`src/rtl/kbd_cmd_seq.sv`:
```
// rtl/kbd_cmd_seq.sv - keyboard bring-up/LED command sequencer with scan-code queue
// Optional KBD_SCAN_FIFO_EN: FIFO_DEPTH-entry scan queue instead of a single holding register.
module kbd_cmd_seq #(
   parameter int TIMEOUT_CYCLES = 2000000,
   parameter int MAX_RETRY      = 3,
   parameter int FIFO_DEPTH     = 8
) (
   input  logic       clk,
   input  logic       rst,
   output logic [7:0] ps2_tx_data,
   output logic       ps2_write,
   input  logic [7:0] ps2_rx_data,
   input  logic       ps2_read,
   input  logic       ps2_busy,
   input  logic       ps2_err,
   input  logic       led_req,
   input  logic [2:0] led_val,
   output logic       led_ack,
   output logic       kbd_int,
   input  logic       kbd_int_ack,
   output logic [7:0] kbd_data,
   output logic       ready,
   output logic       init_err,
   output logic       overflow
);

   localparam int TW = $clog2(TIMEOUT_CYCLES);
   localparam int RW = $clog2(MAX_RETRY + 1);
   localparam int CW = $clog2(FIFO_DEPTH) + 1;

   typedef enum logic [2:0] {S_INIT, S_TX, S_WACK, S_WBAT, S_RUN, S_FAIL} state_t;
   typedef enum logic [1:0] {ST_RESET, ST_ENABLE, ST_LEDCMD, ST_LEDARG} step_t;

   state_t          state, state_nxt;
   step_t           step, step_nxt;
   logic [7:0]      cmd, cmd_nxt;
   logic [RW-1:0]   retry, retry_nxt;
   logic [TW-1:0]   timer, timer_nxt;
   logic [2:0]      led_latch, led_latch_nxt;
   logic            write_nxt, led_ack_nxt;
   logic            resend, push, push_ok, pop, timed_out;
   logic [CW-1:0]   q_count;
   logic            q_full;

   assign timed_out = (timer == TW'(TIMEOUT_CYCLES - 1));

   always_comb begin
      state_nxt     = state;
      step_nxt      = step;
      cmd_nxt       = cmd;
      retry_nxt     = retry;
      timer_nxt     = timer;
      led_latch_nxt = led_latch;
      write_nxt     = 1'b0;
      led_ack_nxt   = 1'b0;
      resend        = 1'b0;
      push          = 1'b0;
      case (state)
         S_INIT: begin
            cmd_nxt   = 8'hFF;
            step_nxt  = ST_RESET;
            retry_nxt = '0;
            state_nxt = S_TX;
         end
         S_TX: begin
            if (!ps2_busy) begin
               write_nxt = 1'b1;
               timer_nxt = '0;
               state_nxt = S_WACK;
            end
         end
         S_WACK: begin
            timer_nxt = timer + 1'b1;
            if (ps2_err) begin
               resend = 1'b1;
            end else if (ps2_read) begin
               if (ps2_rx_data == 8'hFA) begin
                  retry_nxt = '0;
                  case (step)
                     ST_RESET: begin
                        timer_nxt = '0;
                        state_nxt = S_WBAT;
                     end
                     ST_ENABLE: state_nxt = S_RUN;
                     ST_LEDCMD: begin
                        cmd_nxt   = {5'b0, led_latch};
                        step_nxt  = ST_LEDARG;
                        state_nxt = S_TX;
                     end
                     default: begin
                        led_ack_nxt = 1'b1;
                        state_nxt   = S_RUN;
                     end
                  endcase
               end else if (ps2_rx_data == 8'hFE) begin
                  resend = 1'b1;
               end else begin
                  // stray bytes only count as keystrokes once the keyboard is up
                  push = (step == ST_LEDCMD) || (step == ST_LEDARG);
               end
            end else if (timed_out) begin
               resend = 1'b1;
            end
         end
         S_WBAT: begin
            timer_nxt = timer + 1'b1;
            if (ps2_read && ps2_rx_data == 8'hAA) begin
               retry_nxt = '0;
               cmd_nxt   = 8'hF4;
               step_nxt  = ST_ENABLE;
               state_nxt = S_TX;
            end else if ((ps2_read && ps2_rx_data == 8'hFC) || timed_out) begin
               resend = 1'b1;
            end
         end
         S_RUN: begin
            push = ps2_read;
            if (led_req && !led_ack) begin
               led_latch_nxt = led_val;
               cmd_nxt       = 8'hED;
               step_nxt      = ST_LEDCMD;
               state_nxt     = S_TX;
            end
         end
         default: ;
      endcase
      // a failed BAT re-sends 0xFF, which is still held in cmd
      if (resend) begin
         if (retry == RW'(MAX_RETRY)) begin
            state_nxt = S_FAIL;
         end else begin
            retry_nxt = retry + 1'b1;
            state_nxt = S_TX;
         end
      end
   end

   always_ff @(posedge clk) begin
      if (rst) begin
         state       <= S_INIT;
         step        <= ST_RESET;
         cmd         <= 8'h00;
         retry       <= '0;
         timer       <= '0;
         led_latch   <= 3'b000;
         ps2_write   <= 1'b0;
         ps2_tx_data <= 8'h00;
         led_ack     <= 1'b0;
      end else begin
         state     <= state_nxt;
         step      <= step_nxt;
         cmd       <= cmd_nxt;
         retry     <= retry_nxt;
         timer     <= timer_nxt;
         led_latch <= led_latch_nxt;
         ps2_write <= write_nxt;
         led_ack   <= led_ack_nxt;
         if (write_nxt) begin
            ps2_tx_data <= cmd;
         end
      end
   end

   assign ready    = (state == S_RUN);
   assign init_err = (state == S_FAIL);
   assign kbd_int  = (q_count != '0);
   assign pop      = kbd_int && kbd_int_ack && (state != S_FAIL);
   assign push_ok  = push && (!q_full || pop);

   always_ff @(posedge clk) begin
      if (rst) begin
         q_count  <= '0;
         overflow <= 1'b0;
      end else begin
         if (push && !push_ok) begin
            overflow <= 1'b1;
         end
         case ({push_ok, pop})
            2'b10:   q_count <= q_count + 1'b1;
            2'b01:   q_count <= q_count - 1'b1;
            default: ;
         endcase
      end
   end

`ifdef KBD_SCAN_FIFO_EN
   localparam int AW = $clog2(FIFO_DEPTH);

   logic [7:0]    mem [FIFO_DEPTH];
   logic [AW-1:0] wr_ptr, rd_ptr;

   always_ff @(posedge clk) begin
      if (rst) begin
         wr_ptr <= '0;
         rd_ptr <= '0;
      end else begin
         if (push_ok) begin
            wr_ptr <= wr_ptr + 1'b1;
         end
         if (pop) begin
            rd_ptr <= rd_ptr + 1'b1;
         end
      end
   end

   always_ff @(posedge clk) begin
      if (push_ok) begin
         mem[wr_ptr] <= ps2_rx_data;
      end
   end

   assign q_full   = (q_count == CW'(FIFO_DEPTH));
   assign kbd_data = kbd_int ? mem[rd_ptr] : 8'h00;
`else
   logic [7:0] hold;

   always_ff @(posedge clk) begin
      if (rst) begin
         hold <= 8'h00;
      end else if (push_ok) begin
         hold <= ps2_rx_data;
      end
   end

   assign q_full   = (q_count != '0);
   assign kbd_data = hold;
`endif

endmodule
```
`config.mk`:
```
export PLATFORM = asap7
export DESIGN_NAME = kbd_cmd_seq
export DESIGN_NICKNAME = d
export VERILOG_FILES = /design/src/rtl/kbd_cmd_seq.sv
export SDC_FILE = /design/constraint.sdc
export NUM_CORES = 1
export LEC_CHECK = 0
export BUFFER_PORTS_ARGS = -buffer_cell BUFx2_ASAP7_75t_R
export CAP_MARGIN = 10
export CORE_UTILIZATION = 47
export CORNER = TC
export DETAILED_ROUTE_END_ITERATION = 6
export HOLD_SLACK_MARGIN = 10.0
export PLACE_DENSITY = 0.68
export SLEW_MARGIN = 20
export SYNTH_ARGS = -nofsm -noshare
export SYNTH_HDL_FRONTEND = slang
export SYNTH_SLANG_ARGS = --single-unit
```
`constraint.sdc`:
```
# times in ps, capacitances in fF
create_clock -name clk -period 455 [get_ports clk]
set_input_delay 91 -clock clk [delete_from_list [all_inputs] [get_ports clk]]
set_output_delay 91 -clock clk [all_outputs]
set_load 5 [all_outputs]
```
`asap7_excerpts/config.mk`:
```
# From asap7/config.mk (excerpt)
# A value set with ?= is a default, which the design's own settings replace.
export DONT_USE_CELLS          = *x1p*_ASAP7* *xp*_ASAP7*
export DONT_USE_CELLS          += SDF* ICG*
export IO_PLACER_H             ?= M4
export IO_PLACER_V             ?= M5
export MIN_ROUTING_LAYER       ?= M2
export MIN_CLK_ROUTING_LAYER   ?= M4
export MAX_ROUTING_LAYER       ?= M7
```
`asap7_excerpts/tech.lef`:
```
# From asap7/lef/asap7_tech_1x_201209.lef (excerpt)
LAYER M1
  TYPE ROUTING ;
  DIRECTION VERTICAL ;
  PITCH 0.036 ;
  WIDTH 0.018 ;
END M1
LAYER M2
  TYPE ROUTING ;
  DIRECTION HORIZONTAL ;
  WIDTH 0.018 ;
  PITCH 0.045 0.036 ;
END M2
LAYER M3
  TYPE ROUTING ;
  DIRECTION VERTICAL ;
  PITCH 0.036 ;
  WIDTH 0.018 ;
END M3
LAYER M4
  TYPE ROUTING ;
  DIRECTION HORIZONTAL ;
  PITCH 0.048 ;
  WIDTH 0.024 ;
END M4
LAYER M5
  TYPE ROUTING ;
  DIRECTION VERTICAL ;
  PITCH 0.048 ;
  WIDTH 0.024 ;
END M5
LAYER M6
  TYPE ROUTING ;
  DIRECTION HORIZONTAL ;
  PITCH 0.064 ;
  WIDTH 0.032 ;
END M6
LAYER M7
  TYPE ROUTING ;
  DIRECTION VERTICAL ;
  PITCH 0.064 ;
  WIDTH 0.032 ;
  TYPE ROUTING ;
  DIRECTION VERTICAL ;
END M7
# From asap7/lef/asap7sc7p5t_28_R_1x_220121a.lef (excerpt)
SITE asap7sc7p5t
  CLASS CORE ;
  SIZE 0.054 BY 0.270 ;
END asap7sc7p5t
```
`asap7_excerpts/setRC.tcl`:
```
# From asap7/setRC.tcl (excerpt)
# kohm/um and fF/um, for estimates until the routed wires are extracted.
set_layer_rc -layer M2 -resistance 4.62311E-02 -capacitance 1.84542E-01
set_layer_rc -layer M3 -resistance 3.63251E-02 -capacitance 1.53955E-01
set_layer_rc -layer M4 -resistance 2.03083E-02 -capacitance 1.89434E-01
set_layer_rc -layer M5 -resistance 1.93005E-02 -capacitance 1.71593E-01
set_layer_rc -layer M6 -resistance 1.18619E-02 -capacitance 1.76146E-01
set_layer_rc -layer M7 -resistance 1.25311E-02 -capacitance 1.47030E-01
set_wire_rc -signal -resistance 3.23151E-02 -capacitance 1.73323E-01
set_wire_rc -clock -resistance 5.13971E-02 -capacitance 1.44549E-01
```
`asap7_excerpts/cells.lib`:
```
/* Parts of the Liberty data used for synthesis and timing (excerpt, values as in the source). It
   holds, for a selection of cell families, the type with the most total area after synthesis of the
   first run. It also covers part of the worst setup path after layout of the first run. Some of
   that path's arcs have their delay table, in full. The other tables are samples, cut to their
   first index points. All files have the units and conditions of the first. Other cells, attributes
   and tables are omitted. */
/* asap7/lib/NLDM/asap7sc7p5t_INVBUF_RVT_TT_nldm_220122.lib.gz */
library (asap7sc7p5t_INVBUF_RVT_TT_nldm_211120) {
  delay_model : table_lookup;
  capacitive_load_unit (1,ff);
  leakage_power_unit : "1pW";
  time_unit : "1ps";
  voltage_unit : "1V";
  input_threshold_pct_fall : 50;
  input_threshold_pct_rise : 50;
  nom_temperature : 25;
  nom_voltage : 0.7;
  output_threshold_pct_fall : 50;
  output_threshold_pct_rise : 50;
  slew_lower_threshold_pct_fall : 10;
  slew_lower_threshold_pct_rise : 10;
  slew_upper_threshold_pct_fall : 90;
  slew_upper_threshold_pct_rise : 90;
  operating_conditions (PVT_0P7V_25C) {
    process : 1;
    temperature : 25;
    voltage : 0.7;
  }
  lu_table_template (delay_template_7x7_x1) {
    variable_1 : input_net_transition;
    variable_2 : total_output_net_capacitance;
  }
  cell (INVx1_ASAP7_75t_R) {
    area : 0.04374;
    leakage_power () {
      value : 51.1588;
    }
    pin (Y) {
      direction : output;
      function : "!A";
      max_capacitance : 46.08;
      timing () {
        related_pin : "A";
        timing_sense : negative_unate;
        timing_type : combinational;
        cell_rise (delay_template_7x7_x1) {
          index_1 ("5, 10, 20, 40, 80, 160, 320");
          index_2 ("0.72, 1.44, 2.88, 5.76, 11.52, 23.04, 46.08");
          values ( \
            "6.90715, 9.84125, 15.5755, 26.9756, 49.6911, 95.0852, 185.841", \
            "8.69936, 11.6159, 17.3129, 28.738, 51.4415, 96.774, 187.526", \
            "11.5932, 15.2686, 21.1646, 32.4575, 55.0418, 100.506, 191.151", \
            "15.6899, 20.6986, 28.2361, 39.9619, 62.513, 107.798, 198.791", \
            "21.0838, 28.1233, 38.7407, 54.3196, 77.9532, 123.03, 213.516", \
            "28.5652, 38.3047, 53.061, 74.7708, 106.1, 154.007, 243.749", \
            "38.8422, 52.0426, 72.259, 102.852, 146.785, 210.057, 305.864" \
          );
        }
      }
    }
    pin (A) {
      direction : input;
      capacitance : 0.619928;
      rise_capacitance : 0.619928;
      fall_capacitance : 0.619647;
    }
  }
}
/* asap7/lib/NLDM/asap7sc7p5t_OA_RVT_TT_nldm_211120.lib.gz */
library (asap7sc7p5t_OA_RVT_TT_nldm_211120) {
  cell (OA211x2_ASAP7_75t_R) {
    area : 0.11664;
    leakage_power () {
      value : 158.446;
    }
    pin (Y) {
      direction : output;
      function : "(A1 * B * C) + (A2 * B * C)";
      max_capacitance : 92.16;
    }
    pin (A1) {
      direction : input;
      capacitance : 0.488092;
      rise_capacitance : 0.483123;
      fall_capacitance : 0.488092;
    }
    pin (A2) {
      direction : input;
      capacitance : 0.516908;
      rise_capacitance : 0.516651;
      fall_capacitance : 0.516908;
    }
    pin (B) {
      direction : input;
      capacitance : 0.393812;
      rise_capacitance : 0.393812;
      fall_capacitance : 0.387549;
    }
    pin (C) {
      direction : input;
      capacitance : 0.404454;
      rise_capacitance : 0.404454;
      fall_capacitance : 0.395856;
    }
  }
}
/* asap7/lib/NLDM/asap7sc7p5t_SEQ_RVT_TT_nldm_220123.lib */
library (asap7sc7p5t_SEQ_RVT_TT_nldm_220123) {
  lu_table_template (delay_template_7x7) {
    variable_1 : input_net_transition;
    variable_2 : total_output_net_capacitance;
  }
  power_lut_template (passive_power_template_7x1) {
    variable_1 : input_transition_time;
  }
  cell (DFFHQNx1_ASAP7_75t_R) {
    area : 0.2916;
    leakage_power () {
      value : 229.737;
    }
    pin (QN) {
      direction : output;
      function : "IQN";
      max_capacitance : 46.08;
      timing () {
        related_pin : "CLK";
        timing_sense : non_unate;
        timing_type : rising_edge;
        cell_rise (delay_template_7x7) {
          index_1 ("5, 10, 20, 40, 80, 160, 320");
          index_2 ("0.72, 1.44, 2.88, 5.76, 11.52, 23.04, 46.08");
          values ( \
            "46.8856, 51.7585, 59.6949, 73.0025, 96.6372, 142.289, 233.065", \
            "48.6113, 53.4897, 61.4278, 74.7336, 98.3684, 144.016, 234.801", \
            "51.8696, 56.7494, 64.6866, 77.9935, 101.628, 147.28, 238.056", \
            "57.2704, 62.1524, 70.0953, 83.3979, 107.046, 152.682, 243.462", \
            "64.7174, 69.5804, 77.5282, 90.8352, 114.478, 160.117, 250.894", \
            "74.8327, 79.7006, 87.6505, 100.964, 124.6, 170.263, 261.046", \
            "88.0252, 92.9301, 100.866, 114.184, 137.832, 183.475, 274.383" \
          );
        }
      }
    }
    pin (CLK) {
      direction : input;
      capacitance : 0.474736;
      rise_capacitance : 0.474467;
      fall_capacitance : 0.474736;
      internal_power () {
        when : "(!D * !QN)";
        fall_power (passive_power_template_7x1) {
          index_1 ("5, 10, 20");
          values ( \
            "0.573837, 0.570405, 0.564506" \
          );
        }
      }
    }
    pin (D) {
      direction : input;
      capacitance : 0.558822;
      rise_capacitance : 0.558822;
      fall_capacitance : 0.555706;
    }
    ff (IQN,IQNN) {
      clocked_on : "CLK";
      next_state : "!D";
    }
  }
}
/* asap7/lib/NLDM/asap7sc7p5t_SIMPLE_RVT_TT_nldm_211120.lib.gz */
library (asap7sc7p5t_SIMPLE_RVT_TT_nldm_211120) {
  cell (NAND2x1_ASAP7_75t_R) {
    area : 0.08748;
    leakage_power () {
      value : 91.2355;
    }
    pin (Y) {
      direction : output;
      function : "(!A) + (!B)";
      max_capacitance : 46.08;
    }
    pin (A) {
      direction : input;
      capacitance : 0.990183;
      rise_capacitance : 0.990183;
      fall_capacitance : 0.953971;
    }
    pin (B) {
      direction : input;
      capacitance : 0.990331;
      rise_capacitance : 0.988843;
      fall_capacitance : 0.990331;
    }
  }
}
```
=== The excerpt's cells in the synthesized netlist of the first run ===
{| class="wikitable"
|+ Instances and area
! cell !! count !! area of all instances (µm²)
|-
| DFFHQNx1 || 58 || 16.913
|-
| NAND2x1 || 31 || 2.712
|-
| OA211x2 || 22 || 2.566
|-
| INVx1 || 48 || 2.100
|-
| types not in the excerpt (28) || 182 || 18.998
|-
| total || 341 || 43.288
|}

=== Cell delays on the worst setup path of the routed design of the first run ===
Extracted parasitics: loads include the wires, and delays are computed at the effective capacitance, not at the whole load.

* Kind: reg-to-output
* Launch clock arrival: 58.9 ps

{| class="wikitable"
|+ Arcs
! cell !! pins !! transitions !! input wire delay (ps) !! input transition (ps) !! fanout !! output load (fF) !! cell delay (ps)
|-
| DFFHQNx1 || CLK -> QN || rise -> rise || 0.0 || 26.8 || 9 || 7.64 || 87.1
|-
| INVx1 || A -> Y || rise -> fall || 1.3 || 79.5 || 2 || 1.28 || 22.2
|-
| OR3x1 || B -> Y || fall -> fall || 0.1 || 25.5 || 4 || 4.08 || 45.8
|-
| INVx1 || A -> Y || fall -> rise || 0.3 || 35.7 || 4 || 3.30 || 28.3
|-
| BUFx2 || A -> Y || rise -> rise || 0.4 || 36.8 || 1 || 5.20 || 34.8
|}

* Arrival time: 279.7 ps
* Data required time: 364.0 ps
* Path slack: 84.3 ps

==> reports/qor.yml, run 1 <==
synth_common_cells: "DFFHQNx1, INVx1, NAND2x1"
skew_ps: 5.27
synth_cell_types: 32
syn_area_um2: 43.3
slowest_delay_ps: 87
cts_buffers: 9
crit_family: "flip-flops"
synth_top_area_frac: 0.391
synth_sequential_area_ratio: 0.391
peakVddDrop_mv: 3.79
reg2reg_from: "timer[1]"
coreArea_um2: 90.3
drt_first_pass_iters: 3
finalCritPeriodShare: 0.815
finalHoldViolCount: 0
post_cts_resized: 0
tightest_slew_ps: 172
required_ps: 364
numClockSinks: 58
critical_path_buf_inv_count: 3
placed_cell_area_um2: 47.3
crit_type: "register to primary output"
cp-start-kind: "register"
synth_xor_area_frac: 0.0296
holdWs_ps: 53.3
num_antenna_cells: 0
yosysMostFrequentCell: "DFFHQNx1"
rr_endpoint: "timer[18]"
path_cells: "INVx1 -> OR3x1 -> INVx1 -> BUFx2"
cp-endpoint: "ready"
p_leak_uw: 0.0428
synth_comb_area_leader: "simple AND/OR/NAND/NOR gates"
ios: 40
grt.busiest_layer: "M2"
num_rows: 35
syn_inst: 341
arrival_ps: 280
routabilityCongestion: 0.512
rsz0062_at_grt: "no"
cts_hold_buf: 0
dieHeight_um: 11.6
powerDensity_nw_per_um2: 11700
use_m2: 0.170
die_x_um: 11.6
instances_no_fill: 453
yosys.area_share.simple: 0.286
synthFlopType: "DFFHQNx1"
numPlacedInstances: 438
avgSynthCellArea_um2: 0.127
cts_buffer_depth: 2
fmax_mhz: 2700
fin_area_um2: 48.7
timing.setup.tns_ps: 0
ant_nets: 0
synthAdderAreaFrac: 0.00472
grt_use_m4: 0.0275
overflow: 0
setup_viol: 0
reg2reg_slack_ps: 92
yosys.area.top_type: "DFFHQNx1"
crit_top_cell: "INVx1"
synth-compound-area-share: 0.214
cts_root_buf: "BUFx2"
rr_worst_depth: 6
layout_min_cycle_time_ps: 371
wire_per_inst_um: 1.68
areaGrowthSynthToFinish_pct: 12.5
clkTransAtPathRegs_ps: 29
status: "finished clean"
netlist_top_cells_area: "DFFHQNx1, NAND2x1, OA211x2"
path_max_fanout: 9
drive_gt1_frac: 0.339
total_power_uw: 570
nNetsFinal: 398
use_m3: 0.134
routed_wl_um: 761
cp.depth: 4
worstSetupStartpoint: "state[1]"
async_flop_share: 0
grt_pass1_vias: 2962
drv_cap: 0
endpoint_kind: "primary output"
num_vias: 3061
cts_tree: "built"
report.final.slew_viol_count: 0
h-tree-depth: 3
drc: 0
first_iter_violations: 95
io_buffers: 39
synth_nets: 360
viasPerCell: 6.76
min_path_type: "register to register"
yosys_warnings: 1
cts_setup_buffers: 0
grt_max_degree: 30
die_area_um2: 134
grt.total_usage: 0.0731
slew-limit-headroom: 0.461
dpl.hpwl_um: 562
clk_latency_ps: 61
grt_pass1_wl_um: 1310
initial_core_util: 0.479
ys_seq_elements: 58
slowest_stage: "DFFHQNx1"
==> worst min-delay path by stage <==
stage               start           end  cells after the start
5_1_grt        led_val[0]  led_latch[0]                      2
3_3_place_gp   q_count[3]    q_count[3]                      1
4_1_cts        q_count[3]    q_count[3]                      1
3_5_place_dp   q_count[3]    q_count[3]                      1
2_1_floorplan  q_count[3]    q_count[3]                      1
6_report       q_count[3]    q_count[3]                      1
==> sequential cells by signal, indices dropped and copies added (netlist names), 3 cells and up <==
name         cells
cmd              6
kbd_data         8
led_latch        3
ps2_tx_data      6
q_count          4
state            3
timer           21
==> per-layer routing <==
| layer | vias up | wire (um) |
|---|---|---|
| M1 | 1257 | - |
| M2 | 1645 | 323 |
| M3 | 132 | 346 |
| M4 | 27 | 66 |
| M5 | 0 | 25 |
| M6 | 0 | 0 |
| M7 | - | 0 |
==> cells by family (layout without fill, tap and decap cells) <==
group / after synthesis / in the layout
xor+xnor: 8 / 8
flops: 58 / 58
compound gates: 76 / 76
simple gates: 134 / 134
fa+ha+maj: 1 / 1
buf+inv: 64 / 106
==> worst register-to-register path, stage by stage, from the launching register on <==
cell and delay, ps:
DFFHQNx1 67, OR4x1 51, OR4x1 53, OR5x1 66
OR5x1 58, XOR2x2 37, AND2x2 19
==> area by class of cell <==
cell class | instances | area, um^2
Fill cell | 489 | 41.6
Clock buffer | 14 | 1.28
Inverter | 48 | 2.10
Tap cell | 70 | 2.04
Sequential cell | 58 | 16.9
Timing Repair Buffer | 43 | 3.19
Multi-Input combinational cell | 219 | 23.1
Clock inverter | 1 | 0.0729
==> stage by stage <==
stage               utilization  setup slack [ps]
floorplan                     -              94.8
global placement          0.524              61.7
detailed placement        0.524              54.8
CTS                       0.539              83.8
global route              0.539              69.7
finish                    0.539              84.3
==> power breakdown <==
part / switching, uW / internal, uW / leakage [uW]
clock: 53.2 / 43.8 / 0.00148
combinational: 147 / 105 / 0.0285
sequential: 19.8 / 200 / 0.0128
total: 220 / 349 / 0.0428
==> cells in the final DEF (no fill, tap or decap), types with 2 or more instances in the layout <==
| cell | synthesis | layout |
|---|---|---|
| XNOR2x2 | 3 | 3 |
| OR3x1 | 15 | 15 |
| INVx1 | 48 | 48 |
| OR4x1 | 7 | 7 |
| OR5x1 | 2 | 2 |
| AND5x1 | 7 | 7 |
| AOI221x1 | 2 | 2 |
| OA211x2 | 22 | 22 |
| AND3x2 | 2 | 2 |
| DFFHQNx1 | 58 | 58 |
| AO32x1 | 4 | 4 |
| AOI21x1 | 6 | 6 |
| AND2x2 | 21 | 21 |
| AOI211x1 | 6 | 6 |
| BUFx4f | 0 | 3 |
| OAI21x1 | 8 | 8 |
| NAND2x1 | 31 | 31 |
| BUFx2 | 15 | 49 |
| AO31x2 | 2 | 2 |
| OR2x2 | 6 | 6 |
| NOR2x1 | 14 | 14 |
| AO21x1 | 15 | 15 |
| XOR2x2 | 5 | 5 |
| BUFx3 | 1 | 4 |
| AND3x1 | 17 | 17 |
| OA21x2 | 8 | 8 |
| AND4x1 | 10 | 10 |
Note: power is estimated with default switching activity, not from simulation.
==> inputs of run 2 (changes only) <==
clock period = 370 ps   (was 455 ps; I/O delays follow)
==> reports/qor.yml, run 2 (synthesized netlist as in run 1, its figures left out) <==
status: "finished clean"
rsz0062_at_grt: "no"
cts_root_buf: "BUFx2"
grt_pass1_wl_um: 1340
total_power_uw: 782
holdWs_ps: 38.2
numClockSinks: 58
ant_nets: 0
skew_ps: 5.74
fmax_mhz: 2840
cts_setup_buffers: 0
die_x_um: 11.6
io_buffers: 39
drt_first_pass_iters: 4
ios: 40
finalCritPeriodShare: 0.952
drv_cap: 0
initial_core_util: 0.479
timing.setup.tns_ps: 0
path_max_fanout: 8
wire_per_inst_um: 1.71
num_antenna_cells: 0
tightest_slew_ps: 171
drc: 0
routed_wl_um: 790
final_util: 0.559
p_leak_uw: 0.0461
regMostFlops: "timer"
cp-start-kind: "register"
post_cts_resized: 0
clkTransAtPathRegs_ps: 33
crit_type: "register to primary output"
die_area_um2: 134
powerDensity_nw_per_um2: 15500
grt_max_degree: 30
fillers: 482
endpoint_kind: "primary output"
largest_reg_flops: 21
min_path_type: "input pin to register"
setup_viol: 0
grt_pass1_vias: 2984
num_rows: 35
arrival_ps: 278
routabilityCongestion: 0.529
clk_latency_ps: 62
cts_tree: "built"
cts_buffer_depth: 2
nNetsFinal: 407
areaGrowthSynthToFinish_pct: 16.6
peakVddDrop_mv: 4.65
finalHoldViolCount: 0
final_common_cell: "DFFHQNx1"
report.final.slew_viol_count: 0
required_ps: 296
dieHeight_um: 11.6
viasPerCell: 6.70
slew-limit-headroom: 0.466
first_iter_violations: 37
dpl.hpwl_um: 573
num_vias: 3104
overflow: 0
grt.total_usage: 0.0755
layout_common_cells: "DFFHQNx1, BUFx2, INVx1"
h-tree-depth: 3
drive_gt1_frac: 0.356
coreArea_um2: 90.3
layout_min_cycle_time_ps: 352
cts_buffers: 9
cts_hold_buf: 0
==> run 2: worst max-delay path, cell delays in order (launching register included) <==
cell	delay [ps]
DFFHQNx1	66
INVx1	35
OR3x1	52
INVx1	28
BUFx2	35
==> run 2: layout make-up <==
cell class | count | area [um^2] | share of cell area
repair buffers | 52 | 3.98 | 0.0789
inverters | 48 | 2.10 | 0.0416
well taps | 70 | 2.04 | 0.0405
flip-flops and latches | 58 | 16.9 | 0.335
clock buffers | 16 | 2.33 | 0.0462
multi-input cells | 219 | 23.1 | 0.458
==> run 2: worst paths after layout <==
| path | startpoint | slack (ps) | cells after the start | endpoint |
|---|---|---|---|---|
| setup / recovery | state[0] | 18 | 4 | ready |
| hold / removal | led_val[2] | 38 | 2 | led_latch[2] |
| setup reg to reg | timer[4] | 25 | 6 | timer[18] |
| hold reg to reg | q_count[3] | 53 | 1 | q_count[3] |
==> run 2: power breakdown <==
group,internal [uW],leakage [uW],switching (uW)
clock network,119,0.00317,71.4
registers,246,0.0128,22.3
logic,137,0.0301,187
total,501,0.0461,280
==> run 2: metrics by stage <==
step                      worst slack [ps]  area, um^2  std cells
after CTS                             17.2        50.5        463
after floorplan                       12.8        43.3        341
after global placement                15.4        48.1        447
after global routing                  2.31        50.5        463
final                                 17.8        50.5        463
after detailed placement              8.88        48.1        447
==> run 2: metal layers <==
metal / part of all wire / vias up / routed length, um / track usage
M1: - / 1276 / - / -
M2: 0.42 / 1660 / 332 / 0.175
M3: 0.47 / 138 / 370 / 0.143
M4: 0.080 / 30 / 63 / 0.0275
M5: 0.030 / 0 / 24 / 0.0257
M6: 0 / 0 / 0 / 0
M7: 0 / - / 0 / 0
